`src/rtl/qspi_fetch_pkg.sv`:
```
// Shared definitions for the QSPI line fetcher.
// Contents:
//   phase_t       transfer phase enumeration
//   OPCODE_3B/4B  quad I/O fast-read opcodes for 24/32-bit addressing
//   MODE_CONT/NORM mode bytes with continuous read enabled/disabled
//   phase_len     number of sck periods spent in a phase
//   period_count  total sck periods of one transfer
package qspi_fetch_pkg;

   typedef enum logic [2:0] {
      PH_IDLE,
      PH_CMD,
      PH_ADDR,
      PH_MODE,
      PH_DUMMY,
      PH_DATA,
      PH_FINISH
   } phase_t;

   localparam logic [7:0] OPCODE_3B = 8'hEB;
   localparam logic [7:0] OPCODE_4B = 8'hEC;
   localparam logic [7:0] MODE_CONT = 8'hA5;
   localparam logic [7:0] MODE_NORM = 8'hFF;

   function automatic logic [7:0] phase_len(phase_t ph, int addr_width, int line_bytes,
                                            int dummy_cycles);
      case (ph)
         PH_CMD:   return 8'd8;
         PH_ADDR:  return 8'(addr_width / 4);
         PH_MODE:  return 8'd2;
         PH_DUMMY: return 8'(dummy_cycles);
         PH_DATA:  return 8'(2 * line_bytes);
         default:  return 8'd1;
      endcase
   endfunction

   function automatic int period_count(int addr_width, int line_bytes, int dummy_cycles,
                                       logic skip_cmd);
      return (skip_cmd ? 0 : 8) + addr_width / 4 + 2 + dummy_cycles + 2 * line_bytes;
   endfunction

endpackage

```
`src/rtl/qspi_line_shifter.sv`:
```
// Nibble shift-in register that assembles a fetched line from the quad data bus.
// Each byte arrives high nibble first; completed bytes enter at the top and move
// down, so the first byte received ends up at line[7:0].
// Ports:
//   clk       clock, rising edge
//   rst       synchronous active-high reset, clears line
//   clear     resynchronises the nibble pairing at the start of a transfer
//   shift_en  sample din this cycle
//   din       quad data in
//   line      assembled line
module qspi_line_shifter #(
   parameter int LINE_BYTES = 16
) (
   input  logic                    clk,
   input  logic                    rst,
   input  logic                    clear,
   input  logic                    shift_en,
   input  logic [3:0]              din,
   output logic [LINE_BYTES*8-1:0] line
);

   localparam int W = LINE_BYTES * 8;

   logic [3:0] hi_nib;
   logic       low_next;

   always_ff @(posedge clk) begin
      if (rst) begin
         line     <= '0;
         hi_nib   <= 4'h0;
         low_next <= 1'b0;
      end else if (clear) begin
         low_next <= 1'b0;
      end else if (shift_en) begin
         if (!low_next) begin
            hi_nib   <= din;
            low_next <= 1'b1;
         end else begin
            line     <= {hi_nib, din, line[W-1:8]};
            low_next <= 1'b0;
         end
      end
   end

endmodule

```
`src/rtl/qspi_line_fetcher.sv`:
```
// QSPI quad-I/O line fetcher: issues a fast-read (cmd, address, mode, dummy)
// and collects LINE_BYTES of data into line.
// Each phase item is one sck period of two clk cycles, sck low first.
// Optional build macro: QSPI_FETCH_CONT_READ_EN enables continuous-read mode
// (mode byte 0xA5, command phase skipped once a transfer has completed).
// Ports:
//   clk, rst       clock and synchronous active-high reset
//   rd, addr       one-cycle fetch request with line address (taken in IDLE)
//   abort          ends any transfer in progress
//   busy, done     transfer in progress / one-cycle line-valid pulse
//   line           fetched data, byte 0 (lowest address) in line[7:0]
//   sck, ce_n      flash clock and active-low chip enable
//   din, dout, douten  quad I/O; douten high drives dout
//
// state     | meaning
// ----------+-----------------------------------------------
// PH_IDLE   | ce_n high, waiting for rd
// PH_CMD    | 8 periods, opcode serial on dout[0]
// PH_ADDR   | ADDR_WIDTH/4 periods, address MSB nibble first
// PH_MODE   | 2 periods, mode byte high nibble first
// PH_DUMMY  | DUMMY_CYCLES periods, bus released
// PH_DATA   | 2*LINE_BYTES periods, din sampled at sck fall
// PH_FINISH | one clk with ce_n high before done
module qspi_line_fetcher
   import qspi_fetch_pkg::*;
#(
   parameter int LINE_BYTES   = 16,
   parameter int ADDR_WIDTH   = 24,
   parameter int DUMMY_CYCLES = 4
) (
   input  logic                    clk,
   input  logic                    rst,
   input  logic                    rd,
   input  logic [ADDR_WIDTH-1:0]   addr,
   input  logic                    abort,
   output logic                    busy,
   output logic                    done,
   output logic [LINE_BYTES*8-1:0] line,
   output logic                    sck,
   output logic                    ce_n,
   input  logic [3:0]              din,
   output logic [3:0]              dout,
   output logic                    douten
);

   localparam logic [7:0] OPCODE = (ADDR_WIDTH == 32) ? OPCODE_4B : OPCODE_3B;
   localparam logic [ADDR_WIDTH-1:0] ADDR_MASK = ~ADDR_WIDTH'(LINE_BYTES - 1);

   phase_t                  state, state_nxt, first_ph, follow_ph;
   logic [7:0]              cnt, cnt_nxt;
   logic                    half, half_nxt;
   logic                    done_q, done_nxt;
   logic                    start, shift_en;
   logic                    cont_flag;
   logic                    active;
   logic [ADDR_WIDTH-1:0]   addr_q;
   logic [4:0]              nib_sel;

   function automatic phase_t next_phase(phase_t ph);
      case (ph)
         PH_CMD:   return PH_ADDR;
         PH_ADDR:  return PH_MODE;
         PH_MODE:  return (DUMMY_CYCLES == 0) ? PH_DATA : PH_DUMMY;
         PH_DUMMY: return PH_DATA;
         PH_DATA:  return PH_FINISH;
         default:  return PH_IDLE;
      endcase
   endfunction

`ifdef QSPI_FETCH_CONT_READ_EN
   localparam logic [7:0] MODE_BYTE = MODE_CONT;

   // Flash stays in continuous-read after a completed transfer with mode 0xA5;
   // an abort leaves its state uncertain, so fall back to a full command.
   always_ff @(posedge clk) begin
      if (rst || abort) begin
         cont_flag <= 1'b0;
      end else if (state == PH_FINISH) begin
         cont_flag <= 1'b1;
      end
   end
`else
   localparam logic [7:0] MODE_BYTE = MODE_NORM;

   assign cont_flag = 1'b0;
`endif

   always_ff @(posedge clk) begin
      if (rst) begin
         state  <= PH_IDLE;
         cnt    <= 8'd0;
         half   <= 1'b0;
         done_q <= 1'b0;
         addr_q <= '0;
      end else begin
         state  <= state_nxt;
         cnt    <= cnt_nxt;
         half   <= half_nxt;
         done_q <= done_nxt;
         if (start) begin
            addr_q <= addr & ADDR_MASK;
         end
      end
   end

   // cnt is a down-counter of periods left in the current phase; a period
   // ends on the edge that closes its sck-high half.
   always_comb begin
      state_nxt = state;
      cnt_nxt   = cnt;
      half_nxt  = half;
      done_nxt  = 1'b0;
      start     = 1'b0;
      shift_en  = 1'b0;
      first_ph  = cont_flag ? PH_ADDR : PH_CMD;
      follow_ph = next_phase(state);
      case (state)
         PH_IDLE: begin
            if (rd) begin
               start     = 1'b1;
               state_nxt = first_ph;
               cnt_nxt   = phase_len(first_ph, ADDR_WIDTH, LINE_BYTES, DUMMY_CYCLES) - 8'd1;
               half_nxt  = 1'b0;
            end
         end
         PH_FINISH: begin
            state_nxt = PH_IDLE;
            done_nxt  = 1'b1;
         end
         default: begin
            half_nxt = ~half;
            if (half) begin
               shift_en = (state == PH_DATA);
               if (cnt == 8'd0) begin
                  state_nxt = follow_ph;
                  cnt_nxt   = phase_len(follow_ph, ADDR_WIDTH, LINE_BYTES, DUMMY_CYCLES) - 8'd1;
               end else begin
                  cnt_nxt = cnt - 8'd1;
               end
            end
         end
      endcase
      if (abort) begin
         state_nxt = PH_IDLE;
         half_nxt  = 1'b0;
         done_nxt  = 1'b0;
         start     = 1'b0;
         shift_en  = 1'b0;
      end
   end

   // Outputs are decoded from registered state; dout depends only on state
   // and cnt, which move on the edge that starts a period (sck going low).
   assign active  = state inside {PH_CMD, PH_ADDR, PH_MODE, PH_DUMMY, PH_DATA};
   assign ce_n    = ~active;
   assign sck     = active & half;
   assign douten  = state inside {PH_CMD, PH_ADDR, PH_MODE};
   assign busy    = (state != PH_IDLE);
   assign done    = done_q;
   assign nib_sel = {cnt[2:0], 2'b00};

   always_comb begin
      dout = 4'h0;
      case (state)
         PH_CMD:  dout = {3'b000, OPCODE[cnt[2:0]]};
         PH_ADDR: dout = addr_q[nib_sel +: 4];
         PH_MODE: dout = MODE_BYTE[{cnt[0], 2'b00} +: 4];
         default: dout = 4'h0;
      endcase
   end

   qspi_line_shifter #(
      .LINE_BYTES (LINE_BYTES)
   ) u_shifter (
      .clk      (clk),
      .rst      (rst),
      .clear    (start),
      .shift_en (shift_en),
      .din      (din),
      .line     (line)
   );

endmodule
```
`config.mk`:
```
export PLATFORM = ihp-sg13g2
export DESIGN_NAME = qspi_line_fetcher
export DESIGN_NICKNAME = d
export VERILOG_FILES = /design/src/rtl/qspi_fetch_pkg.sv /design/src/rtl/qspi_line_shifter.sv /design/src/rtl/qspi_line_fetcher.sv
export SDC_FILE = /design/constraint.sdc
export NUM_CORES = 1
export LEC_CHECK = 0
export ABC_CLOCK_PERIOD_IN_PS = 2900
export BUFFER_PORTS_ARGS = -buffer_cell sg13g2_buf_2
export CELL_PAD_IN_SITES_DETAIL_PLACEMENT = 1
export CELL_PAD_IN_SITES_GLOBAL_PLACEMENT = 1
export CORE_MARGIN = 20
export CORE_UTILIZATION = 49
export DETAILED_ROUTE_END_ITERATION = 8
export GPL_ROUTABILITY_DRIVEN = 0
export PLACE_DENSITY_LB_ADDON = 0.1
export SYNTH_ARGS = -nofsm -noshare
export SYNTH_HDL_FRONTEND = slang
export SYNTH_SLANG_ARGS = --single-unit
```
`constraint.sdc`:
```
create_clock -name clk -period 2.9 [get_ports clk]
set_input_delay 0.145 -clock clk [delete_from_list [all_inputs] [get_ports clk]]
set_output_delay 0.145 -clock clk [all_outputs]
set_load 0.02 [all_outputs]
```
Yosys cells after proc, flatten, opt, wreduce, memory -nomap -nowiden. Memories as Yosys holds them, arrays and structs flattened. A register that Yosys moved wholly into a read port is not among the register bits. Cells that the tools add are included.

Bits in registers: 166. Bits in read-only memories: 8. Input bits: 32. Word-level logic and storage cells: 78. Memories: 1.

Add/sub/neg operators: 3. Order comparisons: 1. Eq/ne operators: 12. Shift operators: 2. Multiplexer cells: 29. Bitwise gates (word level): 6. Reduce and logical (&&, ||, !) cells: 16.

Memories: (no name shown) (words 8, width 1, read ports 1, clocked after Yosys merged registers in 1, wr ports 0, RTL line qspi_line_fetcher.sv:165) `PH_CMD: dout = {3'b000, OPCODE[cnt[2:0]]};`.

Operators with widths (count): $mux W8 (8); $pmux W6 S5 (1); $shiftx A24 B6 Y4 (1); $sub A8 B1 Y8 const B (3); $pmux W8 S2 (1); $eq A3 B3 Y1 const B (5); $mux W3 (5); $pmux W3 S5 (1); $eq A3 B2 Y1 const B (4); $pmux W4 S3 (1); $reduce_and A3 Y1 (4); $reduce_bool A3 Y1 (4); $mux W1 (10); $logic_not A8 Y1 (1); $shiftx A8 B4 Y4 const A (1); $eq A3 B1 Y1 const B (2); $pmux W3 S2 (1); $reduce_or A2 Y1 (3); $not A1 Y1 (5); $reduce_bool A5 Y1 (1); $lt A3 B4 Y1 const B (1); $logic_not A3 Y1 (1); $ne A2 B2 Y1 const B (1); $pmux W1 S2 (1); 3 further kinds (3).

Logic depth before layout (Yosys ltp). Gate-level depths: netlist (run 1).

Depth after elaboration: 13. Gate-level depth with buffers: 9. Depth with buffers taken out: 5.

Hierarchy. From an unflattened synthesis (run 1), not the netlist that was laid out.

Cells, all modules: 681. Area total of the unflattened synthesis: 14625.7 sq um.

By module, submodules not included: qspi_line_shifter (instances 1, cells an instance 437, area each 10949.9 sq um, sequential area each 6515.5 sq um); qspi_line_fetcher (instances 1, cells an instance 244, area each 3675.7 sq um, sequential area each 1665.6 sq um).

Least setup slack after synthesis (run 1). OpenSTA, ideal clock, no wires.

Path kind: flip-flop to flip-flop. Start point: reg state[2]. End point: reg u_shifter.line[100]. Library setup time: 0.128 ns. Data arrival time: 0.973 ns. Path slack: 1.799 ns. Stages on the path, launching flop included: 10. Path buffers: 4. Period minus slack after synthesis: 1.101 ns. Path through: dfrbpq_1 > buf_8 > inv_4 > nor4_2 > and2_1 > buf_8 > buf_16 > buf_16 > nand2_2 > a21oi_2.

Cells in the longest elaborated chain, start to end: 5. Elaborated cells between the ends (all ways): 11.

Ends and longest elaborated chain: start, declared (RTL line qspi_line_fetcher.sv:49) `phase_t state, state_nxt, first_ph, follow_ph;`; start signal, assigned (RTL line qspi_line_fetcher.sv:96) `state <= state_nxt;`; $eq A3 B3 Y1 (tied with other cells) (RTL line qspi_line_fetcher.sv:133) `shift_en = (state == PH_DATA);`; $mux W1 (tied with other cells) (RTL line qspi_line_fetcher.sv:132) `if (half) begin`; $mux W1 (on tied branches) (RTL line qspi_line_fetcher.sv:117, qspi_line_fetcher.sv:143); $mux W1 or $not A1 Y1 (tied branches); $reduce_and A3 Y1 (no line) *; end signal, assigned (RTL line qspi_line_shifter.sv:39) `line <= {hi_nib, din, line[W-1:8]};`; end, declared (RTL line qspi_line_shifter.sv:19) `output logic [LINE_BYTES*8-1:0] line`.

Every way passes the cells marked *; elsewhere a longest branch is shown, timed or not. A chain may end at the register's enable or synchronous reset.

Final worst setup path (run 1).
Start point: reg state[2]. End point: reg u_shifter.line[65].

The elaborated chain is that of the path after synthesis.

==> results of run 1 <==
## worst max-delay path, stage by stage, from the launching register on
cell and delay (ns):
sg13g2_dfrbpq_1 0.29, sg13g2_inv_4 0.07, sg13g2_nor4_2 0.25, sg13g2_and2_1 0.28, sg13g2_buf_2 0.19, sg13g2_buf_1 0.20, sg13g2_buf_1 0.28, sg13g2_nand2_2 0.11
sg13g2_a21oi_2 0.07
## flip-flops by register name (all words and copies together) (netlist names), named ones only
name,cells
half,1
u_shifter.low_next,1
u_shifter.hi_nib,4
state,3
addr_q,20
u_shifter.line,128
cnt,8
done,1
## synthesized netlist by cell type (all sizes together)
cell,count,area (µm²)
inv,6,38.1
or2,6,54.4
nor2,16,120
or4,3,43.5
nor2b,7,67.1
a21oi,168,2070
xor2,1,14.5
and2,8,72.6
nand2b,4,36.3
nand2,309,2690
and3,1,12.7
a221oi,4,58.1
nor4,5,98.0
xnor2,3,43.5
dfrbpq,167,8180
or3,1,12.7
nand3,2,18.1
o21ai,15,136
mux2,8,145
buf,66,1150
tiehi,1,7.26
a21o,1,12.7
nand3b,2,25.4
nor3,8,79.8
a22oi,7,75.9
## final cells by class
type | instances | area, µm² | share of cell area [%]
clock buffers | 49 | 1500 | 7.77
clock inverters | 7 | 38.1 | 0.197
inverters | 6 | 38.1 | 0.197
multi-input cells | 579 | 5880 | 30.4
flip-flops and latches | 167 | 8180 | 42.3
tie cells | 167 | 1210 | 6.26
repair buffers | 271 | 2490 | 12.9
## what timing repair did
item                                   in CTS  in global routing
gates resized for setup                     0                  0
hold buffers                               24                  0
endpoints found under the hold margin      28                  0
## cells by family (layout without fill, tap and decap cells)
family                    Yosys count  in the layout  synth area share (%)
and+or+nand+nor                   372            372                  21.8
AOI/OAI and AO/OA                 195            195                  15.4
DFF                               167            167                  53.6
buffers and inverters              72            333                  7.78
muxes                               8              8                 0.951
xor gates and xnor gates            4              4                 0.381
other                               1            167                0.0476
## how the worst min path moves through the flow
stage,to,cells past startpoint
detailed placement,u_shifter.line[124],2
finish,state[0],3
global placement,u_shifter.line[124],2
global route,state[0],3
floorplan,u_shifter.line[120],2
CTS,state[0],3
## metrics by stage
stage / util [%] / hold WS, ns / total power [W] / area (µm²)
after floorplan: - / 0.244 / 0.00327 / 16500
after global placement: 58.1 / 0.282 / 0.00331 / 17400
after detailed placement: 58.1 / 0.288 / 0.00331 / 17400
after CTS: 64.6 / 0.00246 / 0.00574 / 19300
after global routing: 64.6 / 0.00938 / 0.00588 / 19300
final: 64.6 / 0.0282 / 0.00573 / 19300
## power by group
part	switching [W]	internal [W]	total [W]
logic	0.000107	0.0000602	0.000168
registers	0.00000870	0.00314	0.00315
clock network	0.000774	0.00164	0.00242
## layer usage
layer,part of all wire (%),routed length [µm]
Metal2,58,19000
Metal3,41,13400
Metal4,1.0,333
Metal5,0,0
==> flow_metrics.env, run 1 <==
export IMPL_worst_ep_required_time_ns=3.14
export IMPL_final_cell_mix="sg13g2_nand2_1 (186), sg13g2_buf_2 (168), sg13g2_dfrbpq_1 (167), sg13g2_tiehi (167), sg13g2_nand2_2 (123)"
export IMPL_number_of_hold_violations_in_the_final_report=0
export IMPL_vias=6553
export IMPL_worst_r2r_setup_slack_ns=1.04
export IMPL_timing_critical_path_arrival_ns=2.11
export IMPL_grt_pass1_wl_mm=51.3
export IMPL_crit_fanout=8
export IMPL_initial_utilization_pct=50.9
export IMPL_cts_post_setup_buffers_inserted=0
export IMPL_clock_skew_final_ns=0.00796
export IMPL_htree_depth=5
export IMPL_num_fill_cells=1932
export IMPL_buffer_ports_inserted=164
export IMPL_failed_checks="fanout limit"
export IMPL_floorplan_tapcells=0
export IMPL_drt_wirelength_per_cell_um=26.3
export IMPL_max_cap_viols=0
export IMPL_route_antenna_remaining_nets=0
export IMPL_groute_layer_metal2_usage_pct=25.2
export IMPL_pre_cts_setup_slack_ns=1.03
export IMPL_drive_above_1_share_pct=36.0
export IMPL_design_die_area_mm2=0.0469
export IMPL_vias_per_cell=5.26
export IMPL_setup_tns_ns=0
export IMPL_power_density_mw_per_mm2=296
export IMPL_worst_pin_slew_ns=0.299
export IMPL_area_growth_syn_to_layout_pct=26.8
export IMPL_io_pins=169
export IMPL_drt_pass1_iter_count=4
export IMPL_worstSetupEndpointType="register"
export IMPL_gr_usage_metal4_pct=0
export IMPL_dp_hpwl_mm=24.2
export IMPL_mostFrequentLayoutCell="sg13g2_nand2_1"
export IMPL_static_leakage_power_nw=658
export IMPL_postSynthRegisterBits=167
export IMPL_worst_setup_path_type="reg -> reg"
export IMPL_post_route_drc_count=0
export IMPL_grt_busiest_layer="Metal2"
export IMPL_grt_setup_unrepaired="no"
export IMPL_clock_root_buffer="sg13g2_buf_8"
export IMPL_diodes=0
export IMPL_gr_usage_metal3_pct=13.7
export IMPL_core_region_mm2=0.0300
export IMPL_clkSlewWorstSetupHoldPaths_ns=0.03
export IMPL_setup_slack_ns=1.04
export IMPL_run_status="complete, but fails checks"
export IMPL_gate_count_after_technology_mapping=819
export IMPL_drv_fanout=1
export IMPL_post_route_period_util_pct=64.3
export IMPL_setup_violations=0
export IMPL_number_of_global_route_vias_before_repair=7261
export IMPL_timing_fmax_mhz=536
export IMPL_layout_min_cycle_time_ns=1.86
export IMPL_buffers_from_clock_root_to_sink_at_most=3
export IMPL_yosysWarningCount=1
export IMPL_startpoint_type="register"
export IMPL_seq_area_frac_synth_pct=53.6
export IMPL_r2r_worst_path_cells=8
export IMPL_critical_path_reg2reg_startpoint="state[2]"
export IMPL_die_height_um=216
export IMPL_ys_types=36
export IMPL_crit_path_start="state[2]"
export IMPL_grt_max_degree=17
export IMPL_die_width_um=216
export IMPL_syn_area_per_cell_um2=18.6
export IMPL_total_number_of_nets_in_the_final_design=1273
export IMPL_max_slew_margin_pct=88.1
export IMPL_syn_cell_area_mm2=0.0153
export IMPL_drt_iter0_drc=230
export IMPL_fp_row_count=45
export IMPL_crit_reg2reg_capture="u_shifter.line[65]"
export IMPL_worstSkewPairLatency_ns=0.38
export IMPL_tritoncts_clock_tree="built"
export IMPL_max_vdd_ir_drop_mv=4.91
export IMPL_number_of_buffers_inserted_during_clock_tree_synthesis=49
export IMPL_hold_path_startpoint="rd"
export IMPL_final_cells=1246
export IMPL_slew_violations=0
export IMPL_cts_sink_count=167
export IMPL_drt_wl_total_mm=32.7
export IMPL_dpl_cell_count=1166
export IMPL_antenna_found_initial=0
export IMPL_groute_usage_overall_pct=9.39
export IMPL_worst_min_delay_path_category="in -> reg"
export IMPL_global_route_overflow_total=0
export IMPL_critPathCapture="u_shifter.line[65]"
(Power assumes the default switching activity.)
==> inputs of run 2 (changes only) <==
--- a/config.mk
+++ b/config.mk
@@ -5,12 +5,13 @@
 export SDC_FILE = /design/constraint.sdc
 export NUM_CORES = 1
 export LEC_CHECK = 0
-export ABC_CLOCK_PERIOD_IN_PS = 2900
+export ABC_AREA = 1
+export ABC_CLOCK_PERIOD_IN_PS = 1650
 export BUFFER_PORTS_ARGS = -buffer_cell sg13g2_buf_2
 export CELL_PAD_IN_SITES_DETAIL_PLACEMENT = 1
 export CELL_PAD_IN_SITES_GLOBAL_PLACEMENT = 1
 export CORE_MARGIN = 20
-export CORE_UTILIZATION = 49
+export CORE_UTILIZATION = 39
 export DETAILED_ROUTE_END_ITERATION = 8
 export GPL_ROUTABILITY_DRIVEN = 0
 export PLACE_DENSITY_LB_ADDON = 0.1
==> constraint.sdc (replaced) <==
create_clock -name clk -period 1.65 [get_ports clk]
set_input_delay 0.0825 -clock clk [delete_from_list [all_inputs] [get_ports clk]]
set_output_delay 0.0825 -clock clk [all_outputs]
set_load 0.02 [all_outputs]
==> run 2 against run 1 <==
  * The flow still finishes with violations (fanout limit)
  * Power is 80% higher
  * Final cell count shrank 2.6%
  * Highest routed layer unchanged
  * Global-route usage decreased by 1.5 points
  * Clock power increased by 74%
  * Register-to-register slack worse by 0.88 ns
  * Setup slack got worse by 0.90 ns
  * Combinational power rose to 3.1 times the previous value
  * Count of clock-buffer cells in the layout is the same
==> flow_metrics.env, run 2 <==
export IMPL_global_route_overflow_total=0
export IMPL_worst_min_delay_path_category="in -> reg"
export IMPL_synthDominantAreaCellType="sg13g2_dfrbpq_1"
export IMPL_num_fill_cells=2269
export IMPL_design_die_area_mm2=0.0507
export IMPL_clkSlewWorstSetupHoldPaths_ns=0.03
export IMPL_power_w=0.0103
export IMPL_worst_r2r_setup_slack_ns=0.16
export IMPL_syn_cell_area_mm2=0.0134
export IMPL_route_antenna_remaining_nets=0
export IMPL_number_of_global_route_vias_before_repair=6745
export IMPL_run_status="complete, but fails checks"
export IMPL_grt_max_degree=17
export IMPL_setup_violations=0
export IMPL_mostFrequentLayoutCell="sg13g2_buf_2"
export IMPL_post_route_period_util_pct=91.7
export IMPL_crit_buf_inv=2
export IMPL_tritoncts_clock_tree="built"
export IMPL_cellInternalPower_w=0.00863
export IMPL_area_growth_syn_to_layout_pct=36.4
export IMPL_setup_tns_ns=0
export IMPL_final_cell_mix="sg13g2_buf_2 (178), sg13g2_a21oi_1 (172), sg13g2_o21ai_1 (169), sg13g2_dfrbpq_1 (167), sg13g2_tiehi (167)"
export IMPL_slew_violations=0
export IMPL_hold_path_startpoint="rd"
export IMPL_cts_sink_count=167
export IMPL_critical_path_max_stage_delay_ns=0.23
export IMPL_fin_hold_ws_ns=0.0316
export IMPL_post_synth_main_area_contributors="sg13g2_dfrbpq_1 (61%), sg13g2_a21oi_1 (12%), sg13g2_o21ai_1 (11%), sg13g2_inv_1 (4.3%), sg13g2_nand2_1 (1.6%)"
export IMPL_cell_with_the_most_instances_on_the_worst_path="sg13g2_o21ai_1"
export IMPL_comb_power_share_pct=5.1
export IMPL_fp_row_count=48
export IMPL_max_vdd_ir_drop_mv=13.1
export IMPL_floorplan_tapcells=0
export IMPL_dpl_cell_count=1131
export IMPL_clock_skew_final_ns=0.00638
export IMPL_groute_usage_overall_pct=7.94
export IMPL_cts_post_setup_buffers_inserted=0
export IMPL_drive_above_1_share_pct=21.4
export IMPL_failed_checks="fanout limit"
export IMPL_power_share_clock_pct=40.8
export IMPL_worst_ep_required_time_ns=1.57
export IMPL_critical_path_reg2reg_startpoint="state[2]"
export IMPL_crit_reg2reg_capture="u_shifter.line[54]"
export IMPL_grt_setup_unrepaired="no"
export IMPL_synthFlopType="sg13g2_dfrbpq_1"
export IMPL_worst_hold_path_endpoint="half"
export IMPL_ys_types=31
export IMPL_buffers_from_clock_root_to_sink_at_most=3
export IMPL_worstSkewPairLatency_ns=0.37
export IMPL_timing_critical_path_cells="inv_1, nand2_1, o21ai_1, a22oi_1, or3_1, o21ai_1, buf_2"
export IMPL_final_cells=1213
export IMPL_hold_path_cell_count=5
export IMPL_clock_root_buffer="sg13g2_buf_8"
export IMPL_die_height_um=225
export IMPL_r2r_worst_path_cells=10
export IMPL_crit_fanout=6
export IMPL_core_region_mm2=0.0335
export IMPL_die_width_um=225
export IMPL_drt_pass1_iter_count=4
export IMPL_vias=6192
export IMPL_drt_iter0_drc=225
export IMPL_dp_hpwl_mm=23.6
export IMPL_top_register="u_shifter.line"
export IMPL_timing_fmax_mhz=661
export IMPL_postSynthRegisterBits=167
export IMPL_post_route_drc_count=0
export IMPL_syn_area_per_cell_um2=17.5
export IMPL_drt_wirelength_per_cell_um=24.9
export IMPL_static_leakage_power_nw=954
export IMPL_max_cap_viols=0
export IMPL_buffer_ports_inserted=164
export IMPL_power_net_switching_w=0.00169
export IMPL_largest_register_ffs=128
export IMPL_initial_utilization_pct=39.9
export IMPL_fin_util_pct=54.4
export IMPL_reg_largest_list="u_shifter.line x128, addr_q x20, cnt x8"
export IMPL_worst_pin_slew_ns=0.232
export IMPL_seq_area_frac_synth_pct=61.2
export IMPL_power_sequential_fraction_pct=54.2
export IMPL_fraction_of_power_spent_switching_nets_pct=16.3
export IMPL_timing_critical_path_slowest_stage_cell="sg13g2_dfrbpq_1"
export IMPL_layout_min_cycle_time_ns=1.51
export IMPL_drt_wl_total_mm=30.2
export IMPL_power_density_mw_per_mm2=566
export IMPL_vias_per_cell=5.10
export IMPL_antenna_found_initial=0
export IMPL_number_of_buffers_inserted_during_clock_tree_synthesis=49
export IMPL_synth_common_cells="sg13g2_a21oi_1 (172), sg13g2_o21ai_1 (169), sg13g2_dfrbpq_1 (167), sg13g2_inv_1 (106), sg13g2_nand2_1 (29)"
export IMPL_htree_depth=5
export IMPL_timing_critical_path_arrival_ns=1.43
export IMPL_diodes=0
export IMPL_io_pins=169
export IMPL_yosysWarningCount=1
export IMPL_worst_setup_path_type="reg -> out"
export IMPL_drv_fanout=1
export IMPL_total_number_of_nets_in_the_final_design=1240
export IMPL_grt_pass1_wl_mm=46.7
export IMPL_number_of_hold_violations_in_the_final_report=0
export IMPL_cpLargestDelayFamily="simple AND/OR/NAND/NOR gates"
export IMPL_synth_largest_type_area_fraction_pct=61.2
export IMPL_worstSetupEndpointType="primary output"
export IMPL_startpoint_type="register"
export IMPL_max_slew_margin_pct=90.8
export IMPL_synth_most_common_cell="sg13g2_a21oi_1"
export IMPL_gate_count_after_technology_mapping=764
==> run 2: changes by cell type after synthesis, sizes merged, moves of 4 or more <==
cell / previous run / this run
or2: 6 / 0
buf: 66 / 57
a22oi: 7 / 2
nor2b: 7 / 2
o21ai: 15 / 169
nor4: 5 / 1
and2: 8 / 0
a21oi: 168 / 176
nand2: 309 / 34
inv: 6 / 113
mux2: 8 / 0
==> run 2: routing by layer <==
layer   routed length (µm)  GRT usage, %  vias up
Metal1                   -             -     3429
Metal2               17700          20.9     2721
Metal3               12400          11.8       42
Metal4                 188             0        0
Metal5                   0             0        -
==> run 2: tightest hold or removal path, stage by stage <==
cell	delay (ns)
sg13g2_buf_2	0.06
sg13g2_inv_1	0.06
sg13g2_nand2_2	0.07
sg13g2_nand2_2	0.04
sg13g2_a21oi_1	0.06
==> run 2: cells by family (layout without fill, tap and decap cells) <==
| group | after synthesis | in the layout | synth area share (%) |
|---|---|---|---|
| and+or+nand+nor | 73 | 73 | 4.72 |
| xor gates and xnor gates | 3 | 3 | 0.326 |
| other | 1 | 167 | 0.0543 |
| AOI/OAI and AO/OA | 350 | 350 | 24.1 |
| DFF | 167 | 167 | 61.2 |
| buffers and inverters | 170 | 453 | 9.62 |
==> run 2: layout make-up <==
cell class                      instances  area [µm²]  area share, %
Clock buffer                           49        1500           8.25
Clock inverter                          7        38.1          0.209
Inverter                              113         642           3.52
Multi-Input combinational cell        426        3900           21.4
Sequential cell                       167        8180           44.9
Tie cell                              167        1210           6.65
Timing Repair Buffer                  284        2750           15.1
==> run 2: stage by stage <==
stage | cell area [µm²] | setup slack [ns]
4_1_cts | 18200 | 0.0403
3_3_place_gp | 16300 | 0.0959
2_1_floorplan | 14600 | 0.475
6_report | 18200 | 0.137
3_5_place_dp | 16300 | 0.0672
5_1_grt | 18200 | 0.00953
==> run 2: how the worst max path moves through the flow <==
stage          startpoint                 end  slack (ns)  depth (start not counted)
2_1_floorplan    state[1]              cnt[6]        0.47                         10
3_3_place_gp     state[2]  u_shifter.line[48]         0.1                         10
3_5_place_dp     state[2]  u_shifter.line[75]        0.07                         10
4_1_cts          state[2]  u_shifter.line[54]        0.04                         10
5_1_grt            cnt[1]             dout[0]        0.01                          7
6_report           cnt[1]             dout[0]        0.14                          7
==> run 2: repair_timing <==
item,in CTS,in global routing
gates resized for setup,0,2
hold endpoints to repair,37,0
hold buffers,26,0
endpoints found under the setup margin,0,51
==> run 2: power groups by stage <==
stage | sequential [W] | clock, W | combinational (W)
6_report | 0.00559 | 0.00421 | 0.000521
5_1_grt | 0.00559 | 0.00447 | 0.000587
4_1_cts | 0.00559 | 0.00428 | 0.000513
3_5_place_dp | 0.00564 | 0 | 0.000472
3_3_place_gp | 0.00564 | 0 | 0.000464
2_1_floorplan | 0.00563 | 0 | 0.000349
